==> config.mk <==
export PLATFORM = asap7
export DESIGN_NAME = mem_refill_arbiter
export DESIGN_NICKNAME = d
export VERILOG_FILES = /design/src/rtl/mem_refill_arbiter.sv
export SDC_FILE = /design/constraint.sdc
export NUM_CORES = 1
export LEC_CHECK = 0
export BUFFER_PORTS_ARGS = -buffer_cell BUFx3_ASAP7_75t_R
export CELL_PAD_IN_SITES_DETAIL_PLACEMENT = 2
export CELL_PAD_IN_SITES_GLOBAL_PLACEMENT = 2
export CORE_UTILIZATION = 29
export CORNER = WC
export DETAILED_ROUTE_END_ITERATION = 16
export GPL_ROUTABILITY_DRIVEN = 0
export PLACE_DENSITY_LB_ADDON = 0.3
export SETUP_SLACK_MARGIN = 5.0
export SLEW_MARGIN = 5
export SYNTH_ARGS = -nofsm -noshare
export SYNTH_HDL_FRONTEND = slang
export SYNTH_SLANG_ARGS = --single-unit
==> constraint.sdc <==
# times in ps, capacitances in fF
create_clock -name clk -period 910 [get_ports clk]
set_clock_uncertainty 5 [all_clocks]
set_input_delay 136.5 -clock clk [delete_from_list [all_inputs] [get_ports clk]]
set_output_delay 136.5 -clock clk [all_outputs]
set_load 5 [all_outputs]
==> src/rtl/mem_refill_arbiter.sv <==
// mem_refill_arbiter
// Shares one backing-memory read port between NUM_REQ cache controllers.
// Requesters are granted one at a time in round-robin order. The returned
// line is broadcast on req_data and tagged with a one-hot req_data_valid.
// A per-transaction watchdog abandons a read whose response never arrives.
//
// State table
//   state   | meaning
//   IDLE    | no owner; arbitrate among pending requests
//   BUSY    | read outstanding at memory, mem_rd_en held high
//   RESP    | line delivered to the owner this cycle; release next
//
// Ports
//   clk             in   rising-edge clock
//   rst             in   asynchronous active-high reset
//   req_rd_en       in   per-requester level read request
//   req_addr        in   requester i address at [i*ADDR_WIDTH +: ADDR_WIDTH]
//   grant           out  one-hot owner of the memory port (zero when idle)
//   req_data        out  returned line, held until the next capture
//   req_data_valid  out  one-hot, one-cycle delivery strobe
//   mem_rd_en       out  memory read request, high from grant to response
//   mem_addr        out  address latched from the owner at grant
//   mem_data        in   memory read data
//   mem_data_valid  in   mem_data valid this cycle
//   timeout_err     out  one-cycle pulse when the watchdog abandons a read
module mem_refill_arbiter #(
  parameter int NUM_REQ    = 2,
  parameter int ADDR_WIDTH = 32,
  parameter int DATA_WIDTH = 64,
  parameter int TIMEOUT    = 255
) (
  input  logic                          clk,
  input  logic                          rst,
  input  logic [NUM_REQ-1:0]            req_rd_en,
  input  logic [NUM_REQ*ADDR_WIDTH-1:0] req_addr,
  output logic [NUM_REQ-1:0]            grant,
  output logic [DATA_WIDTH-1:0]         req_data,
  output logic [NUM_REQ-1:0]            req_data_valid,
  output logic                          mem_rd_en,
  output logic [ADDR_WIDTH-1:0]         mem_addr,
  input  logic [DATA_WIDTH-1:0]         mem_data,
  input  logic                          mem_data_valid,
  output logic                          timeout_err
);

  localparam int IDX_W = $clog2(NUM_REQ);
  // A zero TIMEOUT would give a zero-width counter; keep one bit so the
  // logic stays legal, the fire condition is gated off separately.
  localparam int CNT_W = (TIMEOUT > 0) ? $clog2(TIMEOUT + 1) : 1;
  localparam logic [CNT_W-1:0] WD_LAST = CNT_W'((TIMEOUT > 0) ? TIMEOUT - 1 : 0);
  localparam logic [CNT_W-1:0] WD_MAX  = {CNT_W{1'b1}};
  localparam logic [IDX_W-1:0] LAST_RST = IDX_W'(NUM_REQ - 1);

  typedef enum logic [1:0] {
    ST_IDLE,
    ST_BUSY,
    ST_RESP
  } state_t;

  state_t                 state, state_nxt;
  logic [IDX_W-1:0]       last, last_nxt;
  logic [CNT_W-1:0]       wd_cnt, wd_cnt_nxt;
  logic [NUM_REQ-1:0]     grant_nxt;
  logic [DATA_WIDTH-1:0]  req_data_nxt;
  logic [NUM_REQ-1:0]     req_data_valid_nxt;
  logic                   mem_rd_en_nxt;
  logic [ADDR_WIDTH-1:0]  mem_addr_nxt;
  logic                   timeout_err_nxt;

  logic                   hi_hit, any_hit;
  logic [IDX_W-1:0]       hi_idx, any_idx, winner;
  logic [ADDR_WIDTH-1:0]  win_addr;

  // Round-robin: the lowest pending index above last wins; failing that,
  // wrap around to the lowest pending index overall. Descending loops leave
  // the lowest matching index as the final assignment.
  always_comb begin
    hi_hit   = 1'b0;
    hi_idx   = '0;
    any_hit  = 1'b0;
    any_idx  = '0;
    win_addr = '0;
    for (int i = NUM_REQ - 1; i >= 0; i--) begin
      if (req_rd_en[i] && (IDX_W'(i) > last)) begin
        hi_hit = 1'b1;
        hi_idx = IDX_W'(i);
      end
      if (req_rd_en[i]) begin
        any_hit = 1'b1;
        any_idx = IDX_W'(i);
      end
    end
    winner = hi_hit ? hi_idx : any_idx;
    for (int i = 0; i < NUM_REQ; i++) begin
      if (IDX_W'(i) == winner) begin
        win_addr = req_addr[i*ADDR_WIDTH +: ADDR_WIDTH];
      end
    end
  end

  always_comb begin
    state_nxt          = state;
    last_nxt           = last;
    wd_cnt_nxt         = wd_cnt;
    grant_nxt          = grant;
    req_data_nxt       = req_data;
    req_data_valid_nxt = '0;
    mem_rd_en_nxt      = mem_rd_en;
    mem_addr_nxt       = mem_addr;
    timeout_err_nxt    = 1'b0;

    case (state)
      ST_IDLE: begin
        if (any_hit) begin
          grant_nxt         = '0;
          grant_nxt[winner] = 1'b1;
          mem_addr_nxt      = win_addr;
          mem_rd_en_nxt     = 1'b1;
          last_nxt          = winner;
          wd_cnt_nxt        = '0;
          state_nxt         = ST_BUSY;
        end
      end
      ST_BUSY: begin
        // Data arriving on the firing cycle takes priority over the watchdog.
        if (mem_data_valid) begin
          req_data_nxt       = mem_data;
          req_data_valid_nxt = grant;
          mem_rd_en_nxt      = 1'b0;
          state_nxt          = ST_RESP;
        end else if ((TIMEOUT != 0) && (wd_cnt == WD_LAST)) begin
          grant_nxt       = '0;
          mem_rd_en_nxt   = 1'b0;
          timeout_err_nxt = 1'b1;
          state_nxt       = ST_IDLE;
        end else if (wd_cnt != WD_MAX) begin
          wd_cnt_nxt = wd_cnt + 1'b1;
        end
      end
      ST_RESP: begin
        grant_nxt = '0;
        state_nxt = ST_IDLE;
      end
      default: begin
        grant_nxt     = '0;
        mem_rd_en_nxt = 1'b0;
        state_nxt     = ST_IDLE;
      end
    endcase
  end

  always_ff @(posedge clk or posedge rst) begin
    if (rst) begin
      state          <= ST_IDLE;
      last           <= LAST_RST;
      wd_cnt         <= '0;
      grant          <= '0;
      req_data       <= '0;
      req_data_valid <= '0;
      mem_rd_en      <= 1'b0;
      mem_addr       <= '0;
      timeout_err    <= 1'b0;
    end else begin
      state          <= state_nxt;
      last           <= last_nxt;
      wd_cnt         <= wd_cnt_nxt;
      grant          <= grant_nxt;
      req_data       <= req_data_nxt;
      req_data_valid <= req_data_valid_nxt;
      mem_rd_en      <= mem_rd_en_nxt;
      mem_addr       <= mem_addr_nxt;
      timeout_err    <= timeout_err_nxt;
    end
  end

endmodule

==> results.txt, run 1 <==
----------------------------------------------------
[Status]
  Status ... complete, no violations

[CTS]
  Post-CTS setup-driven buffer insertion count ... 0
  Clk root buf ... BUFx4
  Clock tree from TritonCTS ... built
  Number of hold buffers added after CTS ... 0
  Maximum clock insertion buffer count ... 2
  Count of cells resized by post-cts repair ... 0
  Clock slew at reported path FFs ... 22 ps
  Worst-Skew Late Latency ... 122 ps
  Clock buffers created by TritonCTS ... 17
  Sink count of the clock tree ... 113
  Number of H-tree levels ... 4

[Placement]
  Count of port buffers added during placement ... 234
  Cell area after placement ... 107 um2
  Post-placement cell count ... 1014
  Half-perimeter wire length after detailed placement ... 1.59 mm

[Yosys]
  Most frequently used cell type in the post-synthesis netlist ... INVx1
  Synth unique cells ... 29
  Adder-cell share of the synthesized area ... 0%
  Number of register bits inferred by synthesis ... 113
  Post-Synthesis Cell Area ... 80.1 um2
  Leading post-synthesis cells by instance count ... 145 x INVx1, 113 x DFFASRHQNx1, 67 x OR2x2
  Biggest area consumer among synthesized cells ... DFFASRHQNx1
  Mean Syn Cell Area ... 0.140 um2
  Number of instances in the synthesized netlist ... 571
  Area share of and/or/nand/nor cells after synthesis ... 14.6%
  Xor/xnor share of the synthesized area ... 0.655%
  Top-area cell type share of the netlist area ... 53.4%
  Top cells by area in the synthesized netlist ... DFFASRHQNx1 53%, OA21x2 8.4%, INVx1 7.9%, OR2x2 7.3%, AOI21x1 5.1%
  Area fraction in compound gates after synthesis ... 20.1%
  Number of warning messages in the yosys log ... 1
  Sequential area share after synthesis ... 53.4%
  Async set-reset flop share out of synthesis ... 100%
  Primary flip-flop cell chosen by synthesis mapping ... DFFASRHQNx1
  Dominant combinational cell family by area after synthesis ... compound AO/OA/AOI/OAI gates

[Floorplan]
  Site row count ... 61
  Core Box Area ... 273 um2
  Die Area ... 347 um2
  Die Height ... 18.6 um
  Initial cell density of the core ... 29.4%
  Die extent in x ... 18.6 um
  I/O Pins ... 235

[Worst setup path]
  Worst setup path class ... flop to flop
  Number of cells traversed by the worst register-to-register path ... 5
  Data required time of the worst path ... 999 ps
  Data arrival at the endpoint of the critical path ... 616 ps
  Standard cell with the maximum stage delay on the critical path ... OA211x2
  Delay of the slowest critical-path stage ... 142 ps
  Worst-path cell chain ... OA211x2, AO31x2, AND4x2, XNOR2x1, AND2x2
  Crit-path max FO ... 38
  Capturing element type of the critical path ... flop
  Critical Path Source Type ... flop

[STA]
  Slew Limit Fails ... 0
  Post-Route Hold Slack ... 38.4 ps
  Transition time of the tightest slew-check pin ... 253 ps
  Final hold violations ... 0
  Worst slew margin ... 21.1%
  RSZ-0062 raised after global routing ... no
  Maximum frequency from static timing analysis ... 1900 MHz
  Final-layout setup total negative slack ... 0 ps
  Number of failing setup endpoints in the final timing report ... 0
  Final critical delay including setup and external delays ... 527 ps
  Post-route clock period utilization ... 57.9%

[Cells and area]
  Ratio of cells with drive above 1 in the final layout ... 48.9%
  Signed area change from the synthesized netlist to the final layout ... 40.4%
  Cell Count, Final, Fillers Out ... 1046
  Antenna diode instance count ... 0
  Design Area, Final ... 112 um2
  Sequential cell area ... 42.8 um2
  Multi-input logic area ... 28.3 um2
  Net count reported at finish ... 1044
  Number of fill cells in the layout ... 1757

[Drt]
  Total Wirelength ... 2.12 mm
  Routed len/inst ... 2.03 um
  Violation count after the first detailed-routing iteration ... 112
  Remaining antenna violation count ... 0
  Wire length on M3 ... 881 um
  Number of vias after detailed routing ... 6102
  Routed wire length on M4 ... 281 um
  Initial DRT Pass Iterations ... 3
  DRC viols ... 0
  Wire length on M2 ... 847 um
  Vias per cell ... 5.83

[GRT]
  Number of global-route vias before repair ... 6074
  Gr ovfl total ... 0
  All-Layer GR Usage ... 7.50%
  Global-route wire length before repair ... 3.26 mm
  Maximum number of pins on one net before global-route repair ... 67

[Power]
  IR drop worst, VDD ... 2.74 mV
  Overall Power ... 0.711 mW
  Power density of the placed cells ... 6320 nW/um2
  Static power due to leakage ... 1150 nW

[Job]
  Max-cap violations ... 0

[Min path]
  Tightest Hold Check Type ... input port to asynchronous set/reset pin

----------------------------------------------------
-- where the power goes --
| group | leakage (nW) | internal, mW | switching, mW |
|---|---|---|---|
| Combinational | 755 | 0.153 | 0.201 |
| Sequential | 290 | 0.197 | 0.0270 |
| Clock | 101 | 0.0762 | 0.0559 |
| Total | 1150 | 0.426 | 0.284 |
-- routing by layer --
metal | vias up | global-route usage [%] | part of all wire, %
M7 | - | 0 | 0
M6 | 0 | 0 | 0
M5 | 0 | 2.84 | 5.1
M4 | 114 | 4.81 | 13
M3 | 348 | 13.1 | 42
M2 | 3318 | 16.7 | 40
M1 | 2322 | - | -
-- critical path: cells and delay by family (launching register included) --
family | cells | cell delay [ps]
AO/OA/AOI/OAI | 2 | 225
XOR/XNOR | 1 | 34
flip-flops | 1 | 141
AND/OR/NAND/NOR | 2 | 93
-- kinds of logic (layout without fill, tap and decap cells) --
family | after synthesis | in the layout
AOI/OAI and AO/OA | 146 | 146
and+or+nand+nor | 131 | 131
DFF | 113 | 113
xor gates and xnor gates | 3 | 3
buffers and inverters | 177 | 418
other | 1 | 113
-- placed cells by master, fill, tap and decap left out, types with 2 or more instances in the layout --
cell type / instances
AND2x2: 5
AND3x1: 6
AND4x1: 2
AO21x1: 4
AOI21x1: 35
BUFx10: 17
BUFx2: 3
BUFx3: 236
BUFx8: 2
DFFASRHQNx1: 113
INVx1: 143
INVx3: 3
INVx4: 3
INVx5: 5
INVx6: 3
NAND2x1: 32
NOR2x1: 4
OA211x2: 33
OA21x2: 66
OAI21x1: 5
OR2x2: 67
OR3x1: 7
OR4x1: 3
TIEHIx1: 113
XNOR2x1: 3
-- sequential cells by signal, summed over array words and instances, names as in the netlist --
register,count
mem_rd_en,1
wd_cnt,8
req_data,64
state,2
grant,2
timeout_err,1
req_data_valid,2
last,1
mem_addr,32
-- cell type report --
type / instances / area share, %
sequential: 113 / 38.1
multi-input combinational: 280 / 25.2
timing repair buffer: 240 / 18.7
inverter: 146 / 5.78
tie: 113 / 4.39
clock buffer: 20 / 3.49
tap: 122 / 3.16
clock inverter: 12 / 1.26
-- metrics by stage --
step	utilization [%]	setup WS (ps)
after floorplan	-	80.7
after global placement	39.2	370
after detailed placement	39.2	366
after CTS	41.2	375
after global routing	41.2	362
final	41.2	383
-- path summary, 6_finish.rpt --
path	endpoint	startpoint	slack [ps]
worst max-delay path	wd_cnt[2]$_DFFE_PP0P_	state[1]$_DFFE_PP0P_	383
worst min-delay path	req_data[18]$_DFFE_PP0P_	rst	38
worst max register to register	wd_cnt[2]$_DFFE_PP0P_	state[1]$_DFFE_PP0P_	383
worst min register to register	req_data_valid[1]$_DFF_PP0_	grant[1]$_DFFE_PP0P_	78
max in group asynchronous	req_data[12]$_DFFE_PP0P_	rst	657
min in group clk	last$_DFFE_PP1P_	req_rd_en[0]	55
No activity file was read; power rests on OpenSTA's default activity.
==> run 2, diff against run 1 <==
Settings changed: ABC_AREA set to 1.
Clock period 910 ps to 440 ps, I/O delays scaled along.
==> run 2 against run 1 <==
Compared with the run above: final cell count is 20% higher; synthesized cell count is 1.6% lower; largest cell class unchanged; via count is 18% higher.
==> results.txt, run 2 <==
----------------------------------------------------
[CTS]
  Clk root buf ... BUFx4
  Worst-Skew Late Latency ... 122 ps (about the same)
  Clock slew at reported path FFs ... 24 ps (+2 ps)
  Number of H-tree levels ... 4 (unchanged)
  Clock tree from TritonCTS ... built
  Count of cells resized by post-cts repair ... 0 (unchanged)
  Clock buffers created by TritonCTS ... 17 (unchanged)
  Post-CTS setup-driven buffer insertion count ... 0 (unchanged)
  Maximum clock insertion buffer count ... 2 (unchanged)
  Sink count of the clock tree ... 113 (unchanged)

[Cells and area]
  Ratio of cells with drive above 1 in the final layout ... 50.5% (+1.6 points)
  Signed area change from the synthesized netlist to the final layout ... 60.8%
  Sequential cell area ... 42.8 um2 (unchanged)
  Leading registers by flop count ... req_data: 64 flops, mem_addr: 32 flops, wd_cnt: 8 flops
  Multi-input logic area ... 29.4 um2 (+3.7%)
  Register with the most flip-flops ... req_data
  Number of flip-flops under the largest register name ... 64 (unchanged)
  Antenna diode instance count ... 0 (unchanged)
  Leading cell type in the layout, fill and taps excluded ... BUFx3
  Net count reported at finish ... 1253 (+20%)
  Number of fill cells in the layout ... 1858 (+5.7%)
  Most frequent cells in the layout ... 240 x BUFx3, 207 x BUFx2, 118 x INVx1

[Min path]
  Tightest Hold Check Type ... input port to flop

[Drt]
  Initial DRT Pass Iterations ... 3 (unchanged)
  Routed wire length on M4 ... 186 um (-34%)
  Violation count after the first detailed-routing iteration ... 97 (-13%)
  DRC viols ... 0 (unchanged)
  Remaining antenna violation count ... 0 (unchanged)
  Vias per cell ... 5.73 (-1.8%)
  Number of vias after detailed routing ... 7190 (+18%)
  Wire length on M2 ... 877 um (+3.5%)
  Wire length on M3 ... 1.44 mm (+63%)
  Routed len/inst ... 2.13 um (+5.1%)
  Total Wirelength ... 2.67 mm (+26%)

[GRT]
  All-Layer GR Usage ... 9.53% (+2.0 points)
  Global-route wire length before repair ... 4.13 mm (+27%)
  Number of global-route vias before repair ... 7810 (+29%)
  Maximum number of pins on one net before global-route repair ... 56 (-16%)
  Gr ovfl total ... 0 (unchanged)

[Floorplan]
  Site row count ... 61 (unchanged)
  I/O Pins ... 235 (unchanged)
  Die extent in x ... 18.6 um (about the same)
  Initial cell density of the core ... 29.4% (+0.032 points)
  Die Height ... 18.6 um (about the same)
  Die Area ... 347 um2 (about the same)
  Core Box Area ... 273 um2 (unchanged)

[STA]
  Number of failing setup endpoints in the final timing report ... 0 (unchanged)
  Maximum frequency from static timing analysis ... 2380 MHz (+26%)
  Final Worst Setup Slack ... 20.7 ps (-362 ps)
  Transition time of the tightest slew-check pin ... 188 ps (-64.9 ps)
  Final hold violations ... 0 (unchanged)
  Final-layout setup total negative slack ... 0 ps (unchanged)
  Worst slew margin ... 41.4% (+20 points)
  RSZ-0062 raised after global routing ... no
  Post-route clock period utilization ... 95.3% (+37 points)
  Slew Limit Fails ... 0 (unchanged)
  Final critical delay including setup and external delays ... 419 ps (-108 ps)

[Power]
  Overall Power ... 1.55 mW (+120%)
  Share of total power consumed by net switching ... 41.8% (+1.8 points)
  IR drop worst, VDD ... 4.77 mV (+74%)
  Seq pwr share ... 29.9% (-1.6 points)
  Power density of the placed cells ... 12000 nW/um2 (+90%)
  Clock network fraction of design power ... 17.4% (-1.2 points)
  Design internal power ... 0.902 mW (+110%)
  Combinational share of power ... 52.6% (+2.7 points)
  Total net switching power ... 0.648 mW (+130%)
  Static power due to leakage ... 1360 nW (+19%)

[Yosys]
  Top-area cell type share of the netlist area ... 53.4% (-0.058 points)
  Post-Synthesis Cell Area ... 80.2 um2 (+0.11%)
  Most frequently used cell type in the post-synthesis netlist ... INVx1
  Number of warning messages in the yosys log ... 1 (unchanged)
  Sequential area share after synthesis ... 53.4% (-0.058 points)
  Number of instances in the synthesized netlist ... 562 (-1.6%)
  Async set-reset flop share out of synthesis ... 100% (unchanged)
  Primary flip-flop cell chosen by synthesis mapping ... DFFASRHQNx1
  Leading post-synthesis cells by instance count ... 120 x INVx1, 113 x DFFASRHQNx1, 97 x AO21x1
  Number of register bits inferred by synthesis ... 113 (unchanged)
  Top cells by area in the synthesized netlist ... DFFASRHQNx1 53%, AO21x1 11%, NOR2x1 8.2%, INVx1 6.5%, OA22x2 5.8%
  Synth unique cells ... 28 (-3.4%)
  Mean Syn Cell Area ... 0.143 um2 (+1.7%)
  Biggest area consumer among synthesized cells ... DFFASRHQNx1

[Placement]
  Post-placement setup slack ... 29.0 ps (-337 ps)
  Count of port buffers added during placement ... 234 (unchanged)
  Half-perimeter wire length after detailed placement ... 1.68 mm (+6.0%)

[Worst setup path]
  Data arrival at the endpoint of the critical path ... 502 ps (-113 ps)
  Worst setup path class ... flop to flop
  Crit-path max FO ... 21 (-45%)
  Data required time of the worst path ... 523 ps (-476 ps)
  Critical Path Source Type ... flop
  Capturing element type of the critical path ... flop

[Job]
  Max-cap violations ... 0 (unchanged)

[Status]
  Status ... complete, no violations

----------------------------------------------------
[run 2: cell count changes after synthesis, moves of 6 or more]
cell,delta
OAI21x1,+13
INVx1,-25
NOR2x1,+71
OR2x2,-67
OA21x2,-63
AND2x2,+30
AOI21x1,-31
OR3x1,-6
OA22x2,+32
NAND2x1,-22
OA211x2,-33
AO21x1,+93
[run 2: repair_timing]
item,in CTS,in global routing
hold buffers,196,0
hold endpoints to repair,149,0
endpoints found under the setup margin,0,0
[run 2: worst max-delay path, stage by stage (launching register included)]
cell and delay [ps]:
DFFASRHQNx1 113, BUFx2 50, NAND2x2 25, NOR2x2 35, INVx2 18, BUFx3 58
AO21x1 40, OA22x2 32
[run 2: cell families after synthesis]
family,Yosys count,synth area share [%]
AOI/OAI and AO/OA,155,20.2
buffers and inverters,152,9.96
and+or+nand+nor,139,16.0
DFF,113,53.4
xor gates and xnor gates,2,0.400
other,1,0.0545
[run 2: cell type report]
| type | instances | area share, % |
|---|---|---|
| timing repair buffer | 457 | 29.1 |
| tie | 113 | 3.83 |
| multi-input combinational | 296 | 22.8 |
| tap | 122 | 2.76 |
| inverter | 122 | 4.23 |
| clock inverter | 13 | 1.28 |
| sequential | 113 | 33.2 |
| clock buffer | 19 | 2.90 |
[run 2: per-stage QoR]
stage / hold WS, ps / utilization (%) / area (um2) / std cells
after floorplan: 63.8 / - / 85.1 / 674
after global routing: 11.1 / 47.3 / 129 / 1255
after CTS: 13.7 / 47.3 / 129 / 1255
after detailed placement: 79.1 / 40.0 / 109 / 1027
final: 18.0 / 47.3 / 129 / 1255
after global placement: 78.7 / 40.0 / 109 / 1027
[run 2: final timing paths]
kind	start	end	slack, ps	cells after the start
setup / recovery	state[0]$_DFFE_PP0P_	mem_addr[18]$_DFFE_PP0P_	21	7
hold / removal	mem_data[28]	req_data[28]$_DFFE_PP0P_	18	4
setup reg to reg	state[0]$_DFFE_PP0P_	mem_addr[18]$_DFFE_PP0P_	21	7
hold reg to reg	grant[1]$_DFFE_PP0P_	grant[1]$_DFFE_PP0P_	78	1
max in group asynchronous	rst	mem_addr[17]$_DFFE_PP0P_	256	5
min in group asynchronous	rst	req_data[8]$_DFFE_PP0P_	26	4
[run 2: power by group through the flow]
stage / clock (mW) / sequential [mW] / combinational (mW)
after floorplan: 0 / 0.457 / 0.552
after global placement: 0 / 0.463 / 0.782
after detailed placement: 0 / 0.464 / 0.788
after CTS: 0.273 / 0.461 / 0.814
after global routing: 0.283 / 0.471 / 0.851
final: 0.270 / 0.464 / 0.816
[run 2: per-layer routing]
layer,track usage (%),vias to the layer above,share of wire (%)
M7,0,-,0
M6,0,0,0
M5,3.66,0,6.5
M4,3.52,199,7.0
M3,21.9,393,54
M2,17.2,3848,33
M1,-,2750,-
